`src/rtl/maze_pkg.sv`:
```
`default_nettype none
// ============================================================================
// Module      : maze_pkg
// Description : Shared constants, state encoding and wall-index helpers for
//               the maze game controller.
//               COLS/ROWS     - maze dimensions in cells
//               H_BITS/V_BITS - widths of the horizontal / vertical wall maps
//               DIR_*         - move direction encoding
//               state_t       - controller state encoding
//               h_idx/v_idx   - bit index of a cell's north / west wall
// Revision    : 1.0 - initial release
// ============================================================================
package maze_pkg;

    localparam int COLS   = 10;
    localparam int ROWS   = 15;
    localparam int H_BITS = (ROWS + 1) * COLS;   // 160
    localparam int V_BITS = ROWS * (COLS + 1);   // 165

    localparam logic [1:0] DIR_N = 2'd0;
    localparam logic [1:0] DIR_E = 2'd1;
    localparam logic [1:0] DIR_S = 2'd2;
    localparam logic [1:0] DIR_W = 2'd3;

    typedef enum logic [2:0] {
        ST_IDLE    = 3'd0,
        ST_GEN_RST = 3'd1,
        ST_SETTLE  = 3'd2,
        ST_GEN_RUN = 3'd3,
        ST_PLAY    = 3'd4,
        ST_WON     = 3'd5,
        ST_ERROR   = 3'd6
    } state_t;

    // Bit of h_walls holding the wall above cell (x,y).
    function automatic logic [8:0] h_idx(input logic [3:0] x, input logic [3:0] y);
        return 9'(y) * 9'(COLS) + 9'(x);
    endfunction

    // Bit of v_walls holding the wall left of cell (x,y).
    function automatic logic [8:0] v_idx(input logic [3:0] x, input logic [3:0] y);
        return 9'(y) * 9'(COLS + 1) + 9'(x);
    endfunction

endpackage
`default_nettype wire

```
`src/rtl/maze_lfsr.sv`:
```
`default_nettype none
// ============================================================================
// Module      : maze_lfsr
// Description : 16-bit Galois LFSR, polynomial x^16+x^14+x^13+x^11.
//               A zero seed is replaced by 1 so the register never locks up.
// Ports       : clk      - clock
//               rst_n    - asynchronous active-low reset (loads seed)
//               i_en     - advance one step this cycle
//               o_state  - current 16-bit LFSR state
// Revision    : 1.0 - initial release
// ============================================================================
module maze_lfsr #(
    parameter logic [15:0] SEED = 16'hACE1
) (
    input  logic        clk,
    input  logic        rst_n,
    input  logic        i_en,
    output logic [15:0] o_state
);

    localparam logic [15:0] c_SEED = (SEED == 16'h0000) ? 16'h0001 : SEED;
    localparam logic [15:0] c_TAPS = 16'hB400;

    logic [15:0] r_state;

    always_ff @(posedge clk or negedge rst_n) begin
        if (!rst_n) begin
            r_state <= c_SEED;
        end else if (i_en) begin
            r_state <= (r_state >> 1) ^ (r_state[0] ? c_TAPS : 16'h0000);
        end
    end

    assign o_state = r_state;

endmodule
`default_nettype wire

```
`src/rtl/maze_game_controller.sv`:
```
`default_nettype none
// ============================================================================
// Module      : maze_game_controller
// Description : Sequences a maze generator (reset, random stream, completion
//               wait with timeout) and then arbitrates player moves against
//               the finished wall maps, tracking position and win.
// Ports       : clk, rst_n      - clock, asynchronous active-low reset
//               i_start         - request a new maze
//               o_gen_rst       - reset to generator
//               o_gen_rnd       - random byte to generator
//               i_gen_busy      - generator busy
//               i_h_walls       - horizontal wall map (wall above each cell)
//               i_v_walls       - vertical wall map (wall left of each cell)
//               i_move_valid    - move request
//               i_move_dir      - 0=N 1=E 2=S 3=W
//               o_move_ready    - move accepted this cycle if valid
//               o_move_done     - one-cycle result pulse of an accepted move
//               o_move_blocked  - with move_done: move hit a wall/border
//               o_player_x/y    - player position
//               o_maze_ready    - playing
//               o_win           - exit reached
//               o_gen_error     - generator timed out
// Revision    : 1.0 - initial release
// ============================================================================
module maze_game_controller
    import maze_pkg::*;
#(
    parameter int          EXIT_X         = 9,
    parameter int          EXIT_Y         = 14,
    parameter int          GEN_RST_CYCLES = 2,
    parameter int          SETTLE_CYCLES  = 2,
    parameter int          GEN_TIMEOUT    = 2047,
    parameter logic [15:0] LFSR_SEED      = 16'hACE1
) (
    input  logic              clk,
    input  logic              rst_n,
    input  logic              i_start,
    output logic              o_gen_rst,
    output logic [7:0]        o_gen_rnd,
    input  logic              i_gen_busy,
    input  logic [H_BITS-1:0] i_h_walls,
    input  logic [V_BITS-1:0] i_v_walls,
    input  logic              i_move_valid,
    input  logic [1:0]        i_move_dir,
    output logic              o_move_ready,
    output logic              o_move_done,
    output logic              o_move_blocked,
    output logic [3:0]        o_player_x,
    output logic [3:0]        o_player_y,
    output logic              o_maze_ready,
    output logic              o_win,
    output logic              o_gen_error
);

    // ------------------------------------------------------------------
    // Random stream
    // ------------------------------------------------------------------
    logic [15:0] w_lfsr;
    logic [7:0]  w_lfsr_unused_hi;   // only the low byte is exported

    maze_lfsr #(
        .SEED (LFSR_SEED)
    ) u_lfsr (
        .clk     (clk),
        .rst_n   (rst_n),
        .i_en    (1'b1),
        .o_state (w_lfsr)
    );

    assign o_gen_rnd        = w_lfsr[7:0];
    assign w_lfsr_unused_hi = w_lfsr[15:8];

    // ------------------------------------------------------------------
    // Registers
    // ------------------------------------------------------------------
    state_t      r_state;
    logic [15:0] r_cnt;
    logic [3:0]  r_px;
    logic [3:0]  r_py;
    logic        r_done;
    logic        r_blk;
    logic        r_gen_rst;
    logic        r_maze_ready;
    logic        r_win;
    logic        r_gen_error;

    state_t      w_state_n;
    logic [15:0] w_cnt_n;
    logic [3:0]  w_px_n;
    logic [3:0]  w_py_n;
    logic        w_done_n;
    logic        w_blk_n;

    logic        w_move_ready;
    logic        w_accept;
    logic        w_at_exit;

    assign w_move_ready = (r_state == ST_PLAY) & ~i_start;
    assign w_accept     = i_move_valid & w_move_ready;
    assign w_at_exit    = (r_px == 4'(EXIT_X)) && (r_py == 4'(EXIT_Y));

    // ------------------------------------------------------------------
    // Move checker. Wall maps are zero-padded to 512 bits so the 9-bit
    // index addresses them exactly; real indices never exceed the map.
    // ------------------------------------------------------------------
    logic [511:0] w_h_pad;
    logic [511:0] w_v_pad;
    logic         w_blocked;
    logic [3:0]   w_nx;
    logic [3:0]   w_ny;

    assign w_h_pad = {{(512 - H_BITS){1'b0}}, i_h_walls};
    assign w_v_pad = {{(512 - V_BITS){1'b0}}, i_v_walls};

    always_comb begin
        w_blocked = 1'b1;
        w_nx      = r_px;
        w_ny      = r_py;
        case (i_move_dir)
            DIR_N: begin
                w_blocked = (r_py == 4'd0) | w_h_pad[h_idx(r_px, r_py)];
                w_ny      = r_py - 4'd1;
            end
            DIR_E: begin
                w_blocked = (r_px == 4'(COLS - 1)) | w_v_pad[v_idx(r_px + 4'd1, r_py)];
                w_nx      = r_px + 4'd1;
            end
            DIR_S: begin
                w_blocked = (r_py == 4'(ROWS - 1)) | w_h_pad[h_idx(r_px, r_py + 4'd1)];
                w_ny      = r_py + 4'd1;
            end
            default: begin
                w_blocked = (r_px == 4'd0) | w_v_pad[v_idx(r_px, r_py)];
                w_nx      = r_px - 4'd1;
            end
        endcase
    end

    // ------------------------------------------------------------------
    // Next-state logic
    // ------------------------------------------------------------------
    always_comb begin
        w_state_n = r_state;
        w_cnt_n   = r_cnt;
        w_px_n    = r_px;
        w_py_n    = r_py;
        w_done_n  = 1'b0;
        w_blk_n   = 1'b0;

        case (r_state)
            ST_IDLE: begin
                if (i_start) begin
                    w_state_n = ST_GEN_RST;
                    w_cnt_n   = '0;
                end
            end
            ST_GEN_RST: begin
                if (r_cnt == 16'(GEN_RST_CYCLES - 1)) begin
                    w_state_n = ST_SETTLE;
                    w_cnt_n   = '0;
                end else begin
                    w_cnt_n = r_cnt + 16'd1;
                end
            end
            ST_SETTLE: begin
                // Busy is not trusted until the generator has come out of reset.
                if (r_cnt == 16'(SETTLE_CYCLES - 1)) begin
                    w_state_n = ST_GEN_RUN;
                    w_cnt_n   = '0;
                end else begin
                    w_cnt_n = r_cnt + 16'd1;
                end
            end
            ST_GEN_RUN: begin
                if (!i_gen_busy) begin
                    w_state_n = ST_PLAY;
                    w_cnt_n   = '0;
                end else if (r_cnt == 16'(GEN_TIMEOUT - 1)) begin
                    w_state_n = ST_ERROR;
                    w_cnt_n   = '0;
                end else begin
                    w_cnt_n = r_cnt + 16'd1;
                end
            end
            ST_PLAY: begin
                if (i_start) begin
                    w_state_n = ST_GEN_RST;
                    w_cnt_n   = '0;
                    w_px_n    = '0;
                    w_py_n    = '0;
                end else begin
                    // Arrival is judged on the registered move result.
                    if (r_done && w_at_exit) begin
                        w_state_n = ST_WON;
                    end
                    if (w_accept) begin
                        w_done_n = 1'b1;
                        w_blk_n  = w_blocked;
                        if (!w_blocked) begin
                            w_px_n = w_nx;
                            w_py_n = w_ny;
                        end
                    end
                end
            end
            ST_WON, ST_ERROR: begin
                if (i_start) begin
                    w_state_n = ST_GEN_RST;
                    w_cnt_n   = '0;
                    w_px_n    = '0;
                    w_py_n    = '0;
                end
            end
            default: begin
                w_state_n = ST_IDLE;
                w_cnt_n   = '0;
            end
        endcase
    end

    // ------------------------------------------------------------------
    // State register and registered status flags
    // ------------------------------------------------------------------
    always_ff @(posedge clk or negedge rst_n) begin
        if (!rst_n) begin
            r_state      <= ST_IDLE;
            r_cnt        <= '0;
            r_px         <= '0;
            r_py         <= '0;
            r_done       <= 1'b0;
            r_blk        <= 1'b0;
            r_gen_rst    <= 1'b1;
            r_maze_ready <= 1'b0;
            r_win        <= 1'b0;
            r_gen_error  <= 1'b0;
        end else begin
            r_state      <= w_state_n;
            r_cnt        <= w_cnt_n;
            r_px         <= w_px_n;
            r_py         <= w_py_n;
            r_done       <= w_done_n;
            r_blk        <= w_blk_n;
            r_gen_rst    <= (w_state_n == ST_IDLE) || (w_state_n == ST_GEN_RST);
            r_maze_ready <= (w_state_n == ST_PLAY);
            r_win        <= (w_state_n == ST_WON);
            r_gen_error  <= (w_state_n == ST_ERROR);
        end
    end

    assign o_gen_rst      = r_gen_rst;
    assign o_move_ready   = w_move_ready;
    assign o_move_done    = r_done;
    assign o_move_blocked = r_blk;
    assign o_player_x     = r_px;
    assign o_player_y     = r_py;
    assign o_maze_ready   = r_maze_ready;
    assign o_win          = r_win;
    assign o_gen_error    = r_gen_error;

endmodule
`default_nettype wire

```
`config.mk`:
```
export PLATFORM = ihp-sg13g2
export DESIGN_NAME = maze_game_controller
export DESIGN_NICKNAME = d
export VERILOG_FILES = /design/src/rtl/maze_pkg.sv /design/src/rtl/maze_lfsr.sv /design/src/rtl/maze_game_controller.sv
export SDC_FILE = /design/constraint.sdc
export NUM_CORES = 1
export LEC_CHECK = 0
export BUFFER_PORTS_ARGS = -buffer_cell sg13g2_buf_2
export CAP_MARGIN = 20
export CELL_PAD_IN_SITES_DETAIL_PLACEMENT = 1
export CELL_PAD_IN_SITES_GLOBAL_PLACEMENT = 1
export CORE_MARGIN = 20
export CORE_UTILIZATION = 25
export CTS_CLUSTER_DIAMETER = 120
export DETAILED_ROUTE_END_ITERATION = 8
export GPL_TIMING_DRIVEN = 0
export PLACE_DENSITY_LB_ADDON = 0.08
export SYNTH_ARGS = -nofsm -noshare
export SYNTH_HDL_FRONTEND = slang
export SYNTH_SLANG_ARGS = --single-unit
```
`constraint.sdc`:
```
create_clock -name clk -period 7.1 [get_ports clk]
set_clock_uncertainty 0.1 [all_clocks]
set_input_delay 1.42 -clock clk [delete_from_list [all_inputs] [get_ports clk]]
set_output_delay 1.42 -clock clk [all_outputs]
set_load 0.03 [all_outputs]
```
* Word-level counts from Yosys, hierarchy flattened
Index checks and enable logic that the tools add are counted. Widths: inputs -> output; s select.
Word-level totals: register bits 49, output and inout port bits 23, input port bits 332, word-level logic and storage cells 113
Cells by class: multipliers 3, order comparisons 4, bitwise operators 8, add/sub/neg operators 9, multiplexer cells 40, reductions and logical operators 16, equality and inequality tests 22
Operators by type and width (count):
- $mux 16 | 5
- $pmux 16 s3 | 1
- $lt 9x10->1 const B | 4
- $add 8x4->9 | 4
- $bmux 1 s9 | 4
- $pmux 4 s2 | 4
- $mux 4 | 7
- $mux 3 | 7
- $eq 3x3->1 const B | 6
- $add 16x1->16 const B | 1
- $eq 16x1->1 const B | 1
- $eq 16x11->1 const B | 1
- $xor 15x16->16 | 1
- $pmux 3 s5 | 1
- $mul 4x3->7 const B | 2
- $mux 1 | 10
- $reduce_and 5->1 | 2
- $ne 3x3->1 const B | 3
- $add 4x1->4 const B | 2
- $eq 4x4->1 const B | 2
- $logic_not 4->1 | 2
- $mul 4x4->8 const B | 1
- $sub 4x1->4 const B | 2
- $eq 3x1->1 const B | 2
- other kinds (18) | 27

* Logic depth before layout (Yosys ltp)
depth in word-level cells 11, depth in mapped cells 20, gate-level depth less buffers 12

* Hierarchy
From an unflattened synthesis, not the netlist that was laid out.
Second synthesis, totals: cell total of the unflattened synthesis 1543, area total of the unflattened synthesis 20573.7 um^2
Modules (own cells, without submodules):
- maze_game_controller | sequential area each 1616.6 um^2, cells an instance 1489, instances 1, area each 19305.4 um^2
- maze_lfsr | sequential area each 783.8 um^2, cells an instance 54, instances 1, area each 1268.3 um^2

* Worst setup path after synthesis
No wires, ideal clock.
path kind input port to output port, start input i_start, end output o_move_ready, arrival 1.877 ns, stages on the path 3, setup slack 3.703 ns, path buffers 2, cells stage by stage buf_1 > buf_1 > nor2_1
Between the ends: cells in the longest elaborated chain, start to end 2
Ends and longest elaborated chain:
- start, declared | line maze_game_controller.sv:37 | input logic i_start,
- $not 1->1 | line maze_game_controller.sv:98 | assign w_move_ready = (r_state == ST_PLAY) & ~i_start;
- $and 1x1->1 | line maze_game_controller.sv:98
- end, declared | line maze_game_controller.sv:45 | output logic o_move_ready,
No other way between the ends.

* Worst setup path in the final report
start register r_px[0] (netlist: o_player_x[0]), end register r_py[2] (netlist: o_player_y[2])
Between the ends: cells in the longest elaborated chain, start to end 8, elaborated cells on any way between the ends 22, those cells by class 5 x add/sub; 2 x eq/ne; 9 x mux; 4 x bitwise; 2 x reduce/logical
Ends and longest elaborated chain:
- start, declared | line maze_game_controller.sv:78 | logic [3:0] r_px;
- start signal, assigned | line maze_game_controller.sv:239 | r_px <= w_px_n;
- $add 4x1->4 | line maze_game_controller.sv:125 | w_blocked = (r_px == 4'(COLS - 1)) | w_v_pad[v_idx(r_px + 4'd1, r_py)];
- $add 8x4->9 | line maze_pkg.sv:42 | return 9'(y) * 9'(COLS + 1) + 9'(x);
- $bmux 1 s9 | line maze_game_controller.sv:125
- $mux 1 (not written as such) | line maze_game_controller.sv:125
- $or 1x1->1 | line maze_game_controller.sv:125
- $pmux 1 s3 (*) | line maze_game_controller.sv:119 | case (i_move_dir)
- $ne 3x3->1 (no line) (*)
- $reduce_and 5->1 (no line) (*)
- end signal, assigned | line maze_game_controller.sv:240 | r_py <= w_py_n;
- end, declared | line maze_game_controller.sv:79 | logic [3:0] r_py;
Mark *: on every way between the ends. The rest lies on a longest branch, timed or not. The select of a mux whose other input is x is not followed. A chain may end at the register's enable or synchronous reset.

==> flow_metrics.env <==
export IMPL_insertion_delay_ns=0.18
export IMPL_slowest_delay_ns=0.35
export IMPL_post_place_ws_ns=2.66
export IMPL_required_ns=7.04
export IMPL_drt_iter0_drc=532
export IMPL_worst_pin_slew_ns=0.467
export IMPL_yosysWarnings=1
export IMPL_ys_ff_latch=49
export IMPL_yosysTopAreaCellShare_pct=35.6
export IMPL_rsz0062_at_grt="false"
export IMPL_startpoint_type="flop"
export IMPL_antennaDiodeCount=0
export IMPL_final_setup_worst_slack_ns=2.71
export IMPL_cpMaxStageDelayCell="buf_1"
export IMPL_status="finished clean"
export IMPL_period_minus_slack_ns=4.39
export IMPL_cts_sinks=49
export IMPL_syn_inst=1124
export IMPL_cts_setup_buffers=0
export IMPL_grt_max_degree=9
export IMPL_cts_path_max_buffers=2
export IMPL_yosysMostFrequentCell="mux4_1"
export IMPL_die_h_um=310
export IMPL_grt_usage_pct=9.71
export IMPL_drt_first_pass_iters=5
export IMPL_routabilityCongestion=0.574
export IMPL_drt_metal2_wl_um=37300
export IMPL_routedWlPerCell_um=46.4
export IMPL_ys_seq_area_share_pct=13.1
export IMPL_die_w_um=310
export IMPL_die_area_um2=96400
export IMPL_drive_gt1_share_pct=29.1
export IMPL_period_share_pct=61.9
export IMPL_cts_hold_buf=0
export IMPL_setup_viol_count_final=0
export IMPL_cts_htree_levels=3
export IMPL_ant_nets=0
export IMPL_synth_largest_area_cell="mux4_1"
export IMPL_drv_fanout=0
export IMPL_relSlewSlack_pct=81.4
export IMPL_antenna_found_initial=0
export IMPL_drv_cap=0
export IMPL_start_util_pct=25.6
export IMPL_worstSetupPathType="flop to flop"
export IMPL_rows=70
export IMPL_ys_flop_type="dfrbpq_1"
export IMPL_syn_to_final_growth_pct=22.8
export IMPL_cts_tree="built"
export IMPL_core_um2=71500
export IMPL_vias=10800
export IMPL_dpl_cell_area_um2=22200
export IMPL_crit_path_cell_trace="buf_2 > buf_4 > buf_1 > buf_4 > buf_1 > buf_4 > buf_1 > buf_2 > buf_1 > buf_2 > buf_1 > nor3_1 > nor4_1 > nor4_1 > nor4_1 > o21ai_1 > a21oi_2 > or4_1 > nand3_1"
export IMPL_fillers=5270
export IMPL_syn_avg_cell_area_um2=16.3
export IMPL_drt_wl_total_um=73900
export IMPL_cp_arrival_ns=4.33
export IMPL_clock_root_buffer="buf_8"
export IMPL_synth_area_leaders="mux4_1 36%, dfrbpq_1 13%, mux2_1 6.3%"
export IMPL_crit_fanout=8
export IMPL_gr_total_overflow=0
export IMPL_final_area_um2=22500
export IMPL_grt_pass1_vias=12300
export IMPL_nets=1920
export IMPL_route_detailed_drc=0
export IMPL_setup_tns_ns=0
export IMPL_post_route_util_pct=31.4
export IMPL_grt_pass1_wl_um=104000
export IMPL_hp_class="flop to flop"
export IMPL_io_pins=355
export IMPL_metal4_length_um=1180
export IMPL_cts_resized=0
export IMPL_syn_cell_area_um2=18300
export IMPL_critPathMostFrequentCell="buf_1"
export IMPL_finalHoldViolations=0
export IMPL_dp_hpwl_um=65000
export IMPL_synth_top_cells_by_count="171 x mux4_1, 88 x nor2_1, 77 x buf_1"
export IMPL_multi_input_area_um2=13800
export IMPL_worstSetupEndpointType="flop"
export IMPL_io_buffers=351
export IMPL_via_per_inst=6.80
export IMPL_wl_metal3_um=35300
export IMPL_clkTransAtPathRegs_ns=0.03
export IMPL_drv_slew=0
export IMPL_clock_fmax_mhz=228
export IMPL_tapCellCount=0
export IMPL_cts_buffers=9
export IMPL_netlist_cell_type_count=36
export IMPL_seq_area_um2=2400
export IMPL_syn_num_nets=1456
[critical path: cells and delay by family, from the launching register on]
kind | cells | cell delay [ns]
AOI/OAI and AO/OA | 2 | 0.43
buffers and inverters | 11 | 2.49
DFF | 1 | 0.20
and+or+nand+nor | 6 | 1.01
[cell type report]
type	instances	share of cell area, %
Buffer	175	8.50
Clock buffer	9	0.945
Clock inverter	7	0.170
Inverter	38	0.929
Multi-Input combinational cell	862	61.3
Sequential cell	49	10.7
Timing Repair Buffer	453	17.5
[metal layers]
layer | vias up | GRT usage, % | share of wire [%]
Metal1 | 5358 | - | -
Metal2 | 5282 | 22.4 | 50
Metal3 | 182 | 16.9 | 48
Metal4 | 9 | 0.0132 | 1.6
Metal5 | - | 0 | 0.099
[flip-flops by register name, summed over array words and instances, names as in the netlist, 3 cells and up]
register,flops
r_cnt,16
r_state,3
o_player_x,4
o_player_y,4
u_lfsr.o_state,16
[cells by family (layout without fill, tap and decap cells)]
group | Yosys count | in the layout | share of synthesized area [%]
DFF | 49 | 49 | 13.1
and+or+nand+nor | 378 | 378 | 18.1
AOI/OAI and AO/OA | 199 | 199 | 11.3
muxes | 235 | 235 | 42.0
buffers and inverters | 213 | 682 | 11.6
xor gates and xnor gates | 50 | 50 | 3.97
[per-stage QoR]
stage / hold slack [ns] / instances
after global placement: 0.0858 / 1475
after CTS: 0.105 / 1593
after detailed placement: 0.0927 / 1577
after floorplan: 0.0836 / 1124
final: 0.104 / 1593
after global routing: 0.109 / 1593
[worst paths after layout]
kind	cells after the start	slack (ns)	from	endpoint
worst max-delay path	19	2.71	o_player_x[0]	o_player_y[2]
worst min-delay path	0	0.10	u_lfsr.o_state[7]	u_lfsr.o_state[6]
worst max register to register	19	2.71	o_player_x[0]	o_player_y[2]
worst min register to register	0	0.10	u_lfsr.o_state[7]	u_lfsr.o_state[6]
max in group asynchronous	4	4.82	rst_n	u_lfsr.o_state[0]
min in group asynchronous	2	1.53	rst_n	r_cnt[5]
[cells in the final DEF, fill, tap and decap left out, types with 3 or more instances in the layout]
| master | netlist | routed |
|---|---|---|
| nor2_1 | 88 | 88 |
| nor2b_1 | 23 | 23 |
| or2_1 | 12 | 12 |
| nand4_1 | 16 | 16 |
| o21ai_1 | 71 | 71 |
| mux2_1 | 64 | 64 |
| xnor2_1 | 28 | 28 |
| and2_1 | 23 | 23 |
| mux4_1 | 171 | 171 |
| nand2_1 | 76 | 76 |
| a21o_1 | 25 | 25 |
| a221oi_1 | 23 | 23 |
| dfrbpq_1 | 49 | 49 |
| buf_8 | 18 | 27 |
| buf_2 | 49 | 400 |
| or3_1 | 3 | 3 |
| nor3_1 | 39 | 39 |
| xor2_1 | 22 | 22 |
| a21oi_1 | 61 | 61 |
| nand3_1 | 35 | 35 |
| a22oi_1 | 18 | 18 |
| or4_1 | 3 | 3 |
| buf_4 | 30 | 30 |
| nand2b_1 | 21 | 21 |
| nor4_1 | 18 | 18 |
| inv_1 | 37 | 44 |
| and4_1 | 5 | 5 |
| nand3b_1 | 3 | 3 |
| and3_1 | 10 | 10 |
| buf_1 | 77 | 179 |
Power is not shown: default switching activity piles up to over one toggle a cycle in this logic, so the estimate is an artifact.
